[src/rtl/vmac_pkg.sv]
// vmac_pkg: shared state encoding and default geometry for the MAC sequencer and array wrapper
package vmac_pkg;
  localparam int VMAC_REG_WIDTH = 16;
  localparam int VMAC_VECTOR    = 8;
  localparam int VMAC_LEN_W     = 8;
  typedef enum logic [1:0] {IDLE, RUN, DRAIN, OUT} vmac_state_e;
endpackage

[src/rtl/vector_mac_seq_if.sv]
// vector_mac_seq_if: operand and result valid/ready streams of the MAC sequencer
interface vector_mac_seq_if
  import vmac_pkg::*;
#(
  parameter int REG_WIDTH = VMAC_REG_WIDTH,
  parameter int VECTOR    = VMAC_VECTOR
);
  logic                              in_valid;
  logic                              in_ready;
  logic [VECTOR-1:0][REG_WIDTH-1:0]  in_a;
  logic [VECTOR-1:0][REG_WIDTH-1:0]  in_b;
  logic                              out_valid;
  logic                              out_ready;
  logic [VECTOR-1:0][REG_WIDTH-1:0]  out_data;
  modport master (output in_valid, in_a, in_b, out_ready, input in_ready, out_valid, out_data);
  modport slave  (input in_valid, in_a, in_b, out_ready, output in_ready, out_valid, out_data);
endinterface

[src/rtl/vector_mac_seq.sv]
// vector_mac_seq: feeds operand beats into the MAC array and accumulates through its output
module vector_mac_seq
  import vmac_pkg::*;
#(
  parameter int REG_WIDTH = VMAC_REG_WIDTH,
  parameter int VECTOR    = VMAC_VECTOR,
  parameter int LEN_W     = VMAC_LEN_W
) (
  input  logic                             clk,
  input  logic                             rst,
  input  logic                             cfg_start,
  input  logic [LEN_W-1:0]                 cfg_len,
  output logic                             busy,
  output logic                             done,
  vector_mac_seq_if.slave                  s,
  output logic [VECTOR-1:0][REG_WIDTH-1:0] mac_a,
  output logic [VECTOR-1:0][REG_WIDTH-1:0] mac_b,
  output logic [VECTOR-1:0][REG_WIDTH-1:0] mac_c,
  input  logic [VECTOR-1:0][REG_WIDTH-1:0] mac_res
);
  typedef logic [VECTOR-1:0][REG_WIDTH-1:0] vec_t;
  vmac_state_e      state_q, state_d;
  logic [LEN_W-1:0] cnt_q, cnt_d;
  logic             first_q, first_d;
  vec_t             out_data_q, out_data_d;
  logic             beat;
  assign beat       = state_q == RUN && s.in_valid;
  assign busy       = state_q != IDLE;
  assign s.in_ready = state_q == RUN;
  assign s.out_valid = state_q == OUT;
  assign s.out_data = out_data_q;
  assign done       = state_q == OUT && s.out_ready;
  // A zero product leaves the array holding mac_res, so idle cycles are harmless
  always_comb begin
    mac_a = beat ? s.in_a : '0;
    mac_b = beat ? s.in_b : '0;
    mac_c = beat && first_q ? '0 : mac_res;
  end
  // Next-state and datapath update
  always_comb begin
    state_d    = state_q;
    cnt_d      = cnt_q;
    first_d    = first_q;
    out_data_d = out_data_q;
    unique case (state_q)
      IDLE: if (cfg_start) begin
        if (cfg_len != '0) begin
          cnt_d   = cfg_len;
          first_d = 1'b1;
          state_d = RUN;
        end else begin
          out_data_d = '0;
          state_d    = OUT;
        end
      end
      RUN: if (beat) begin
        first_d = 1'b0;
        cnt_d   = cnt_q - 1'b1;
        state_d = cnt_q == LEN_W'(1) ? DRAIN : RUN;
      end
      DRAIN: begin
        out_data_d = mac_res;
        state_d    = OUT;
      end
      OUT: state_d = s.out_ready ? IDLE : OUT;
      default: state_d = IDLE;
    endcase
  end
  // State registers; reset discards any job in flight
  always_ff @(posedge clk or posedge rst) begin
    if (rst) begin
      state_q    <= IDLE;
      cnt_q      <= '0;
      first_q    <= 1'b0;
      out_data_q <= '0;
    end else begin
      state_q    <= state_d;
      cnt_q      <= cnt_d;
      first_q    <= first_d;
      out_data_q <= out_data_d;
    end
  end
endmodule

[src/flat_wrapper.sv]
// flat-port wrapper written by rule: the top's interface ports become plain ports
module vector_mac_seq_flat import vmac_pkg::*;
#(
  parameter int REG_WIDTH = VMAC_REG_WIDTH,
  parameter int VECTOR    = VMAC_VECTOR,
  parameter int LEN_W     = VMAC_LEN_W
)
  (clk, rst, cfg_start, cfg_len, busy, done, mac_a, mac_b, mac_c, mac_res, s_in_valid, s_in_a, s_in_b, s_out_ready, s_in_ready, s_out_valid, s_out_data);
  vector_mac_seq_if #(.REG_WIDTH(REG_WIDTH), .VECTOR(VECTOR)) s_i ();
  input  logic clk;
  input  logic rst;
  input  logic cfg_start;
  input  logic [LEN_W-1:0] cfg_len;
  output logic busy;
  output logic done;
  output logic [VECTOR-1:0][REG_WIDTH-1:0] mac_a;
  output logic [VECTOR-1:0][REG_WIDTH-1:0] mac_b;
  output logic [VECTOR-1:0][REG_WIDTH-1:0] mac_c;
  input  logic [VECTOR-1:0][REG_WIDTH-1:0] mac_res;
  input wire logic [$bits(s_i.in_valid)-1:0] s_in_valid;
  input wire logic [$bits(s_i.in_a)-1:0] s_in_a;
  input wire logic [$bits(s_i.in_b)-1:0] s_in_b;
  input wire logic [$bits(s_i.out_ready)-1:0] s_out_ready;
  output wire logic [$bits(s_i.in_ready)-1:0] s_in_ready;
  output wire logic [$bits(s_i.out_valid)-1:0] s_out_valid;
  output wire logic [$bits(s_i.out_data)-1:0] s_out_data;
  assign s_i.in_valid = s_in_valid;
  assign s_i.in_a = s_in_a;
  assign s_i.in_b = s_in_b;
  assign s_i.out_ready = s_out_ready;
  assign s_in_ready = s_i.in_ready;
  assign s_out_valid = s_i.out_valid;
  assign s_out_data = s_i.out_data;
  vector_mac_seq #(.REG_WIDTH(REG_WIDTH), .VECTOR(VECTOR), .LEN_W(LEN_W)) u_core (.clk(clk), .rst(rst), .cfg_start(cfg_start), .cfg_len(cfg_len), .busy(busy), .done(done), .s(s_i), .mac_a(mac_a), .mac_b(mac_b), .mac_c(mac_c), .mac_res(mac_res));
endmodule
[config.mk]
export PLATFORM = ihp-sg13g2
export DESIGN_NAME = vector_mac_seq_flat
export DESIGN_NICKNAME = d
export VERILOG_FILES = /design/src/rtl/vmac_pkg.sv /design/src/rtl/vector_mac_seq_if.sv /design/src/rtl/vector_mac_seq.sv /design/src/flat_wrapper.sv
export SDC_FILE = /design/constraint.sdc
export NUM_CORES = 1
export LEC_CHECK = 0
export BUFFER_PORTS_ARGS = -buffer_cell sg13g2_buf_2
export CELL_PAD_IN_SITES_DETAIL_PLACEMENT = 2
export CELL_PAD_IN_SITES_GLOBAL_PLACEMENT = 2
export CORE_AREA = 22 22 290 293
export CTS_CLUSTER_DIAMETER = 120
export CTS_CLUSTER_SIZE = 4
export DETAILED_ROUTE_END_ITERATION = 10
export DIE_AREA = 0 0 312 315
export PLACE_DENSITY = 0.83
export SYNTH_ARGS = -nofsm -noshare
export SYNTH_HDL_FRONTEND = slang
export SYNTH_SLANG_ARGS = --single-unit
[constraint.sdc]
create_clock -name clk -period 2.95 [get_ports clk]
set_input_delay 0 -clock clk [delete_from_list [all_inputs] [get_ports clk]]
set_output_delay 0 -clock clk [all_outputs]
set_load 0.01 [all_outputs]
==> results of run 1 <==
cell type report:
class | instances | area, um^2 | share of cell area, %
clock inverters | 11 | 59.9 | 0.223
inverters | 6 | 32.7 | 0.121
clock buffers | 49 | 1500 | 5.59
repair buffers | 1187 | 11600 | 43.0
multi-input cells | 704 | 6910 | 25.7
diodes | 1 | 5.44 | 0.0202
flip-flops and latches | 139 | 6810 | 25.3
final timing paths:
path	startpoint	depth (start not counted)	to	slack (ns)
hold reg to reg	u_core.first_q	2	u_core.first_q	0.31
max in group asynchronous	rst	5	u_core.s.out_data[117]	2.05
setup reg to reg	u_core.state_q[1]	6	u_core.s.out_data[75]	1.26
min in group clk	s_in_b[60]	3	mac_b[60]	0.20
hold / removal	rst	2	u_core.s.out_data[65]	0.09
setup / recovery	u_core.state_q[0]	8	mac_a[46]	0.57
cell families (layout without fill, tap and decap cells):
family	Yosys count	in the layout	synth area share, %
AOI/OAI and AO/OA	150	150	12.3
DFF	139	139	45.6
buffers and inverters	85	1253	8.06
and+or+nand+nor	554	554	34.0
other	0	1	0
placed cells by master (no fill, tap or decap), types with 4 or more instances in the layout:
cell and n:
nor2_1 7, buf_1 126, buf_16 16, dfrbpq_1 139
buf_2 920, nor4_2 4, inv_1 17, a21o_1 128
o21ai_1 7, dlygate4sd3_1 140, nand2_1 5, and2_1 388
a21oi_1 10, nor2b_1 134, buf_8 33, nor3_1 4
synthesized netlist by cell type (6+ instances only):
master    instances  share of area (%)
o21ai_1           7               0.43
nor2_1            7               0.34
and2_1          388                 24
a21o_1          128                 11
buf_16           11                3.3
inv_1             6               0.22
buf_1            16               0.78
dfrbpq_1        139                 46
a21oi_1          10               0.61
nor2b_1         134                8.1
buf_2            45                2.7
stage by stage:
stage               instance area, um^2  utilization, %  power [mW]  instances  hold slack [ns]
global placement                  23000            32.0        3.99       1896            0.196
CTS                               26900            37.4        6.52       2095           0.0239
floorplan                         14900               -        3.26        928           0.0707
detailed placement                23000            32.0        4.02       1896            0.198
finish                            26900            37.4        6.61       2097           0.0943
global route                      26900            37.4        6.80       2097           0.0933
registers in the layout, indices dropped and copies added (netlist names):
register / flops
u_core.first_q: 1
u_core.state_q: 2
u_core.s.out_data: 128
u_core.cnt_q: 8
metal layers:
metal   vias to the layer above  GRT usage (%)  wire [um]
Metal5                        -          0.687       1540
Metal3                      485           20.5      45800
Metal1                     5383              -          -
Metal4                       36           2.78       7960
Metal2                     6378           34.3      56800
power by group:
| group | internal, mW | total [mW] | switching [mW] |
|---|---|---|---|
| clock | 1.62 | 2.44 | 0.814 |
| sequential | 2.71 | 2.78 | 0.0697 |
| combinational | 0.665 | 1.39 | 0.723 |
==> results.toml, run 1 <==
[global_route]
first_global_vias = 12700
overflow = 0
grt_pass1_wl_um = 143000
track_usage_pct = 14.1
grt_max_degree = 17
antenna_found_initial = 3

[floorplanning]
core_area_um2 = 71900
die_h_um = 315
rows = 71
initial_core_util_pct = 20.8
dieWidth_um = 312
nWellTaps = 0
ios = 913
die-area_um2 = 98300

[timing]
rsz0062_at_grt = "no"
fmax_mhz = 420
post-route-period-util_pct = 80.8
tns_ns = 0
slew_viol_final = 0
fin_ws_ns = 0.567
layout_min_cycle_time_ns = 2.38
drv_fanout = 1
hold_viol_final = 0
setup_violations = 0
slew_headroom_pct = 73.1
tightest_slew_ns = 0.675
skew_ns = 0.0228

[setup_path]
cp_slowest_cell = "and2_1"
worstSetupStartpointType = "flop"
slowest_delay_ns = 0.30
path_cells = "nor2b_1 > and2_1 > buf_1 > buf_1 > buf_1 > buf_1 > and2_1 > buf_2"
cp_max_fo = 8
arrival_ns = 2.38
path_buf_inv = 5
cp_top_family = "buffers and inverters"
crit_top_cell = "buf_1"
worstSetupPathType = "reg2out"
cp-end-kind = "output pin"
cp_data_required_time_ns = 2.95

[synth]
seq_area_frac_synth_pct = 45.6
syn_inst = 928
synthDistinctLibCells = 26
avgSynthCellArea_um2 = 16.1
ys.warnings.count = 1
netlist_area_um2 = 14900
synth_fp_nets = 1325
ys.flop_type = "dfrbpq_1"
synth_seq_cells = 139

[routing]
routed_wl_um = 112000
drc = 0
post_drt_wl_per_cell_um = 53.5
ant_nets = 0
drt_pass1_iterations = 4
route.vias.total = 12300
avgViaCountPerCell = 5.86
drtIter0Drc = 860

[clock_tree]
cts_tree = "built"
cts_buffers = 49
cts_setup_buffers = 0
clk_latency_ns = 0.38
cts_root_buf = "buf_8"
cts.sinks = 139
cts-hold-fix-buffers = 139
htree_levels = 5
clock_path_buffers = 3
post_cts_resized = 0
clk_pin_slew_worst_paths_ns = 0.03

[placed_design]
io_buffers = 912
globalplace.congestion = 0.749
place_ws_ns = 1.00
hpwlAfterDp_um = 88400

[power_and_ir_drop]
peakVddDrop_mv = 5.56
p_per_area_nw_per_um2 = 246
p_leak_nw = 2990

[status]
violations = "max-fanout violations"
status = "finished with violations"

[final_layout]
final_nets = 2484
synthToLayoutAreaGrowth_pct = 80.1
drive_gt1_share_pct = 46.6
nFillCells = 5034

[hold_path]
holdCritPathClass = "in2async"

[run]
cap_violations = 0
(Power assumes the default switching activity.)
==> run 2: changes to the inputs <==
- ABC_AREA: unset -> 1
- CORE_AREA: 22 22 290 293 -> 22 22 297 300
- DIE_AREA: 0 0 312 315 -> 0 0 319 322
- PLACE_DENSITY: 0.83 -> 0.82
- clock period: 2.95 -> 2.35 ns (I/O delays scaled with it)
==> run 2 against run 1 <==
  * Die area grew 4.5%
  * Total power is 49% higher
  * Synthesized cell count rose by 16%
  * Largest cell class unchanged
  * The run still ends with max-fanout violations unresolved
  * Combinational power increased by 120%
  * Count of clock-buffer cells in the layout unchanged
  * Core utilization is 1.8 points lower
==> results.toml, run 2 <==
[global_route]
first_global_vias = 13400
track_usage_pct = 12.7
grt_pass1_wl_um = 137000
antenna_found_initial = 3
grt_max_degree = 17
overflow = 0

[synth]
synth_fp_nets = 1471
netlist.top_cell.by_area = "dfrbpq_1"
synthTopCellsByCount = "nor2b_1 (388), nand2_1 (146), dfrbpq_1 (139)"
syn_inst = 1074
avgSynthCellArea_um2 = 13.9
synthDistinctLibCells = 22
netlist_area_um2 = 14900
yosysTopAreaCellShare_pct = 45.6
synth.area.top_cells = "dfrbpq_1 (46%), nor2b_1 (24%), o21ai_1 (8.3%)"
post-synth-top-count-cell = "nor2b_1"
seq_area_frac_synth_pct = 45.6
ys.flop_type = "dfrbpq_1"
synth_seq_cells = 139
ys.warnings.count = 1

[power_and_ir_drop]
p_per_area_nw_per_um2 = 366
p_leak_nw = 3220
peakVddDrop_mv = 10.0

[routing]
drtIter0Drc = 707
drt_pass1_iterations = 4
avgViaCountPerCell = 5.50
drc = 0
ant_nets = 0
route.vias.total = 12300
routed_wl_um = 103000
post_drt_wl_per_cell_um = 46.1

[run]
cap_violations = 0

[floorplanning]
ios = 913
nWellTaps = 0
die_h_um = 322
rows = 73
initial_core_util_pct = 19.7
dieWidth_um = 319
core_area_um2 = 75800
die-area_um2 = 103000

[timing]
slew_viol_final = 0
drv_fanout = 1
skew_ns = 0.00556
post-route-period-util_pct = 89.8
setup_violations = 0
fmax_mhz = 474
tightest_slew_ns = 0.615
hold_viol_final = 0
rsz0062_at_grt = "no"
layout_min_cycle_time_ns = 2.11
slew_headroom_pct = 75.5
tns_ns = 0

[clock_tree]
cts.sinks = 139
clock_path_buffers = 3
htree_levels = 5
cts_root_buf = "buf_8"
cts_tree = "built"
clk_pin_slew_worst_paths_ns = 0.03
post_cts_resized = 0
clk_latency_ns = 0.38
cts_buffers = 49

[setup_path]
worstSetupPathType = "reg2out"
slowest_delay_ns = 0.23
arrival_ns = 2.11
r2r-start = "u_core.state_q[0]"
cp-end-kind = "output pin"
path_cells = "inv_2 > nand2_2 > nor2_2 > inv_2 > buf_1 > buf_1 > buf_1 > buf_1 > buf_1 > buf_1 > nor2b_1 > buf_2"
cp_slowest_cell = "dfrbpq_1"
worstSetupStartpointType = "flop"
cp_data_required_time_ns = 2.35
critPathLaunch = "u_core.state_q[1]"
crit_top_cell = "buf_1"
cp_max_fo = 8

[placed_design]
io_buffers = 912
placed_area_um2 = 23100
globalplace.congestion = 0.751
hpwlAfterDp_um = 79400

[final_layout]
design_area_um2 = 27000
largest_reg_flops = 128
diodes = 0
synthToLayoutAreaGrowth_pct = 80.6
final_cell_mix = "buf_2 (916), nor2b_1 (388), inv_1 (147)"
final_common_cell = "buf_2"
drive_gt1_share_pct = 43.6
final_nets = 2631

[hold_path]
holdCritPathClass = "in2reg"
hp-start = "cfg_start"

[status]
status = "finished with violations"
violations = "max-fanout violations"
run 2: repair_timing:
item                      4_1_cts  5_1_grt
hold endpoints to repair      139        0
setup buffers                   0        0
hold buffers                  139        0
run 2: metrics by stage:
stage	power, mW	hold slack [ns]	utilization, %	std cells	setup WS, ns
floorplan	5.06	0.0725	-	1074	0.930
global placement	6.50	0.159	30.5	2044	0.640
detailed placement	6.60	0.162	30.5	2044	0.537
CTS	9.75	0.0162	35.6	2243	0.263
global route	10.3	0.0260	35.6	2243	0.0299
finish	9.86	0.0395	35.6	2243	0.240
run 2: metal layers:
metal	part of all wire, %	vias up	wire length [um]	track usage, %
Metal1	-	5676	-	-
Metal4	3.6	4	3670	0.548
Metal2	53	6315	54400	32.1
Metal5	0.027	-	28	0
Metal3	44	336	45200	19.6
run 2: worst paths after layout:
| check | endpoint | cells after the start | slack (ns) |
|---|---|---|---|
| worst min register to register | u_core.s.out_data[116] | 2 | 0.30 |
| worst max-delay path | mac_b[69] | 12 | 0.24 |
| min in group asynchronous | u_core.s.out_data[66] | 3 | 0.05 |
| worst min-delay path | u_core.state_q[1] | 5 | 0.04 |
| worst max register to register | u_core.s.out_data[23] | 8 | 0.59 |
| max in group asynchronous | u_core.s.out_data[31] | 5 | 1.68 |
run 2: worst max-delay path, delay by kind of cell, from the launching register on:
family | cells | cell delay, ns
AND/OR/NAND/NOR | 3 | 0.24
buffers and inverters | 9 | 1.27
flip-flops | 1 | 0.23
run 2: report_power, final:
part	internal [mW]	switching (mW)
combinational	1.33	1.70
clock	2.03	0.949
sequential	3.64	0.202
run 2: cell type report:
| class | count | area [um^2] |
|---|---|---|
| clock buffers | 49 | 1500 |
| clock inverters | 11 | 59.9 |
| fillers | 5406 | 48800 |
| inverters | 141 | 777 |
| multi-input cells | 721 | 6290 |
| flip-flops and latches | 139 | 6810 |
| repair buffers | 1182 | 11500 |
run 2: cell families after synthesis:
family                 count (synthesis)  synth area share (%)
AO/OA/AOI/OAI                        149                  9.09
XOR/XNOR                               2                 0.194
buffers and inverters                214                  12.3
flip-flops                           139                  45.6
AND/OR/NAND/NOR                      570                  32.8
==> run 3: changes to the inputs <==
- CORE_AREA: 22 22 297 300 -> 18 18 307 310
- DIE_AREA: 0 0 319 322 -> 0 0 325 328
- PLACE_DENSITY: 0.82 -> 0.78
- clock period: 2.35 -> 1.8 ns (I/O delays scaled with it)
==> run 3 against run 2 <==
  * Highest routed layer unchanged
  * Combinational power increased by 31%
  * Worst hold slack better by 0.0058 ns
  * Cell area rose by 3.5%
  * Sequential share of layout area decreased by 0.85 points
  * Non-clock buffer count rose by 15
  * Clock skew is 0.010 ns higher
  * Global-route usage fell by 0.83 points
  * Core utilization shrank 2.4 points
  * The flow still finishes with violations (max-fanout violations)
  * Total power grew 46%
  * Via count is 0.17% higher
  * Sequential power up 30%
  * Critical endpoint is now mac_b[125]
  * Worst setup slack got worse by 0.081 ns
==> results.toml, run 3 (synthesis results as in run 2) <==
[timing]
skew_ns = 0.0160
tightest_slew_ns = 0.385
fin_ws_ns = 0.159
fmax_mhz = 609
slew_viol_final = 0
slew_headroom_pct = 84.7
setup_violations = 0
hold_viol_final = 0
post-route-period-util_pct = 91.2
layout_min_cycle_time_ns = 1.64
drv_fanout = 1

[final_layout]
multi_input_area_um2 = 6290
final_common_cell = "buf_2"
regArea_um2 = 6810
final_nets = 2646
largest_reg_flops = 128
nFillCells = 6011
instances_no_fill = 2258
synthToLayoutAreaGrowth_pct = 86.9
final_cell_mix = "buf_2 (946), nor2b_1 (387), inv_1 (147)"
design_area_um2 = 27900
diodes = 0
drive_gt1_share_pct = 45.0

[placed_design]
io_buffers = 912
hpwlAfterDp_um = 78600
placed_area_um2 = 23300
dpl.cell_count = 2058
place_ws_ns = 0.259
globalplace.congestion = 0.715

[clock_tree]
clk_latency_ns = 0.30
cts_tree = "built"
cts.sinks = 139
cts_root_buf = "buf_16"
htree_levels = 5
cts_buffers = 49
clock_path_buffers = 3
clk_pin_slew_worst_paths_ns = 0.02

[routing]
drtIter0Drc = 754
post_drt_wl_per_cell_um = 44.7
avgViaCountPerCell = 5.47
ant_nets = 0
route.vias.total = 12400
drc = 0
routed_wl_um = 101000
drt_pass1_iterations = 4

[global_route]
antenna_found_initial = 0
first_global_vias = 13200
overflow = 0
grt_pass1_wl_um = 134000
track_usage_pct = 11.9
grt_max_degree = 17

[run]
cap_violations = 0

[setup_path]
rrSetupSlack_ns = 0.28
cp_max_fo = 8
cp_data_required_time_ns = 1.80
arrival_ns = 1.64
cp-end-kind = "output pin"
cp_top_family = "buffers and inverters"
worstSetupStartpointType = "flop"
worstSetupPathType = "reg2out"
path_buf_inv = 5
cp.depth = 8
path_cells = "nand2_2 > nor2_2 > inv_4 > buf_2 > buf_1 > buf_1 > nor2b_1 > buf_2"
r2r_cells = 8
slowest_delay_ns = 0.24
cp_slowest_cell = "dfrbpq_1"

[floorplanning]
die_h_um = 328
dieWidth_um = 325
ios = 913
nWellTaps = 0
rows = 77
die-area_um2 = 107000
initial_core_util_pct = 17.8
core_area_um2 = 84000

[power_and_ir_drop]
p_leak_nw = 3700
p_per_area_nw_per_um2 = 518
peakVddDrop_mv = 10.3

[hold_path]
whs_path_depth = 4
holdCritPathClass = "in2reg"

[status]
violations = "max-fanout violations"
status = "finished with violations"
## run 3: cell count changes in the layout (fill, tap and decap cells not counted), sizes merged
| cell | before | now |
|---|---|---|
| dlygate4sd3 | 139 | 137 |
| buf | 1092 | 1109 |
## run 3: per-stage QoR
stage	power (mW)	util [%]	hold slack, ns	TNS [ns]
final	14.4	33.2	0.0453	0
after global routing	15.0	33.2	0.00416	-0.0835
after CTS	14.3	33.1	0.00279	0
after detailed placement	8.61	27.7	0.159	0
after global placement	8.50	27.7	0.158	0
after floorplan	6.60	-	0.0725	0
## run 3: layout make-up
type / instances / area share (%)
clock buffer: 49 / 7.97
clock inverter: 11 / 0.215
inverter: 141 / 2.80
multi-input combinational: 721 / 22.5
sequential: 139 / 24.4
timing repair buffer: 1197 / 42.1
## run 3: worst paths after layout
check,end,start
hold / removal,u_core.cnt_q[5],cfg_len[5]
setup reg to reg,u_core.s.out_data[44],u_core.state_q[0]
min in group asynchronous,u_core.s.out_data[74],rst
hold reg to reg,u_core.s.out_data[66],u_core.s.out_data[66]
max in group asynchronous,u_core.first_q,rst
setup / recovery,mac_b[125],u_core.state_q[0]
## run 3: tightest hold or removal path, cell delays in order
cell     delay, ns
buf_2         0.07
nor2b_1       0.08
o21ai_1       0.11
nand2_1       0.05
## run 3: per-layer routing
metal	vias to the layer above	wire (um)	global-route usage [%]
Metal2	6318	53800	29.9
Metal4	4	3680	0.792
Metal5	-	17	0
Metal1	5708	-	-
Metal3	322	43400	18.2
## run 3: repair_timing
item                       CTS  global route
hold buffers               136             1
pin swaps                    0             1
setup buffers                0             3
hold endpoints to repair   137             1
setup endpoints to repair   10           178
resized for setup            3            28
## run 3: power breakdown
group | internal [mW] | total, mW | switching [mW]
registers | 4.75 | 5.01 | 0.252
logic | 1.78 | 3.99 | 2.21
clock network | 3.96 | 5.45 | 1.49
total | 10.5 | 14.4 | 3.95
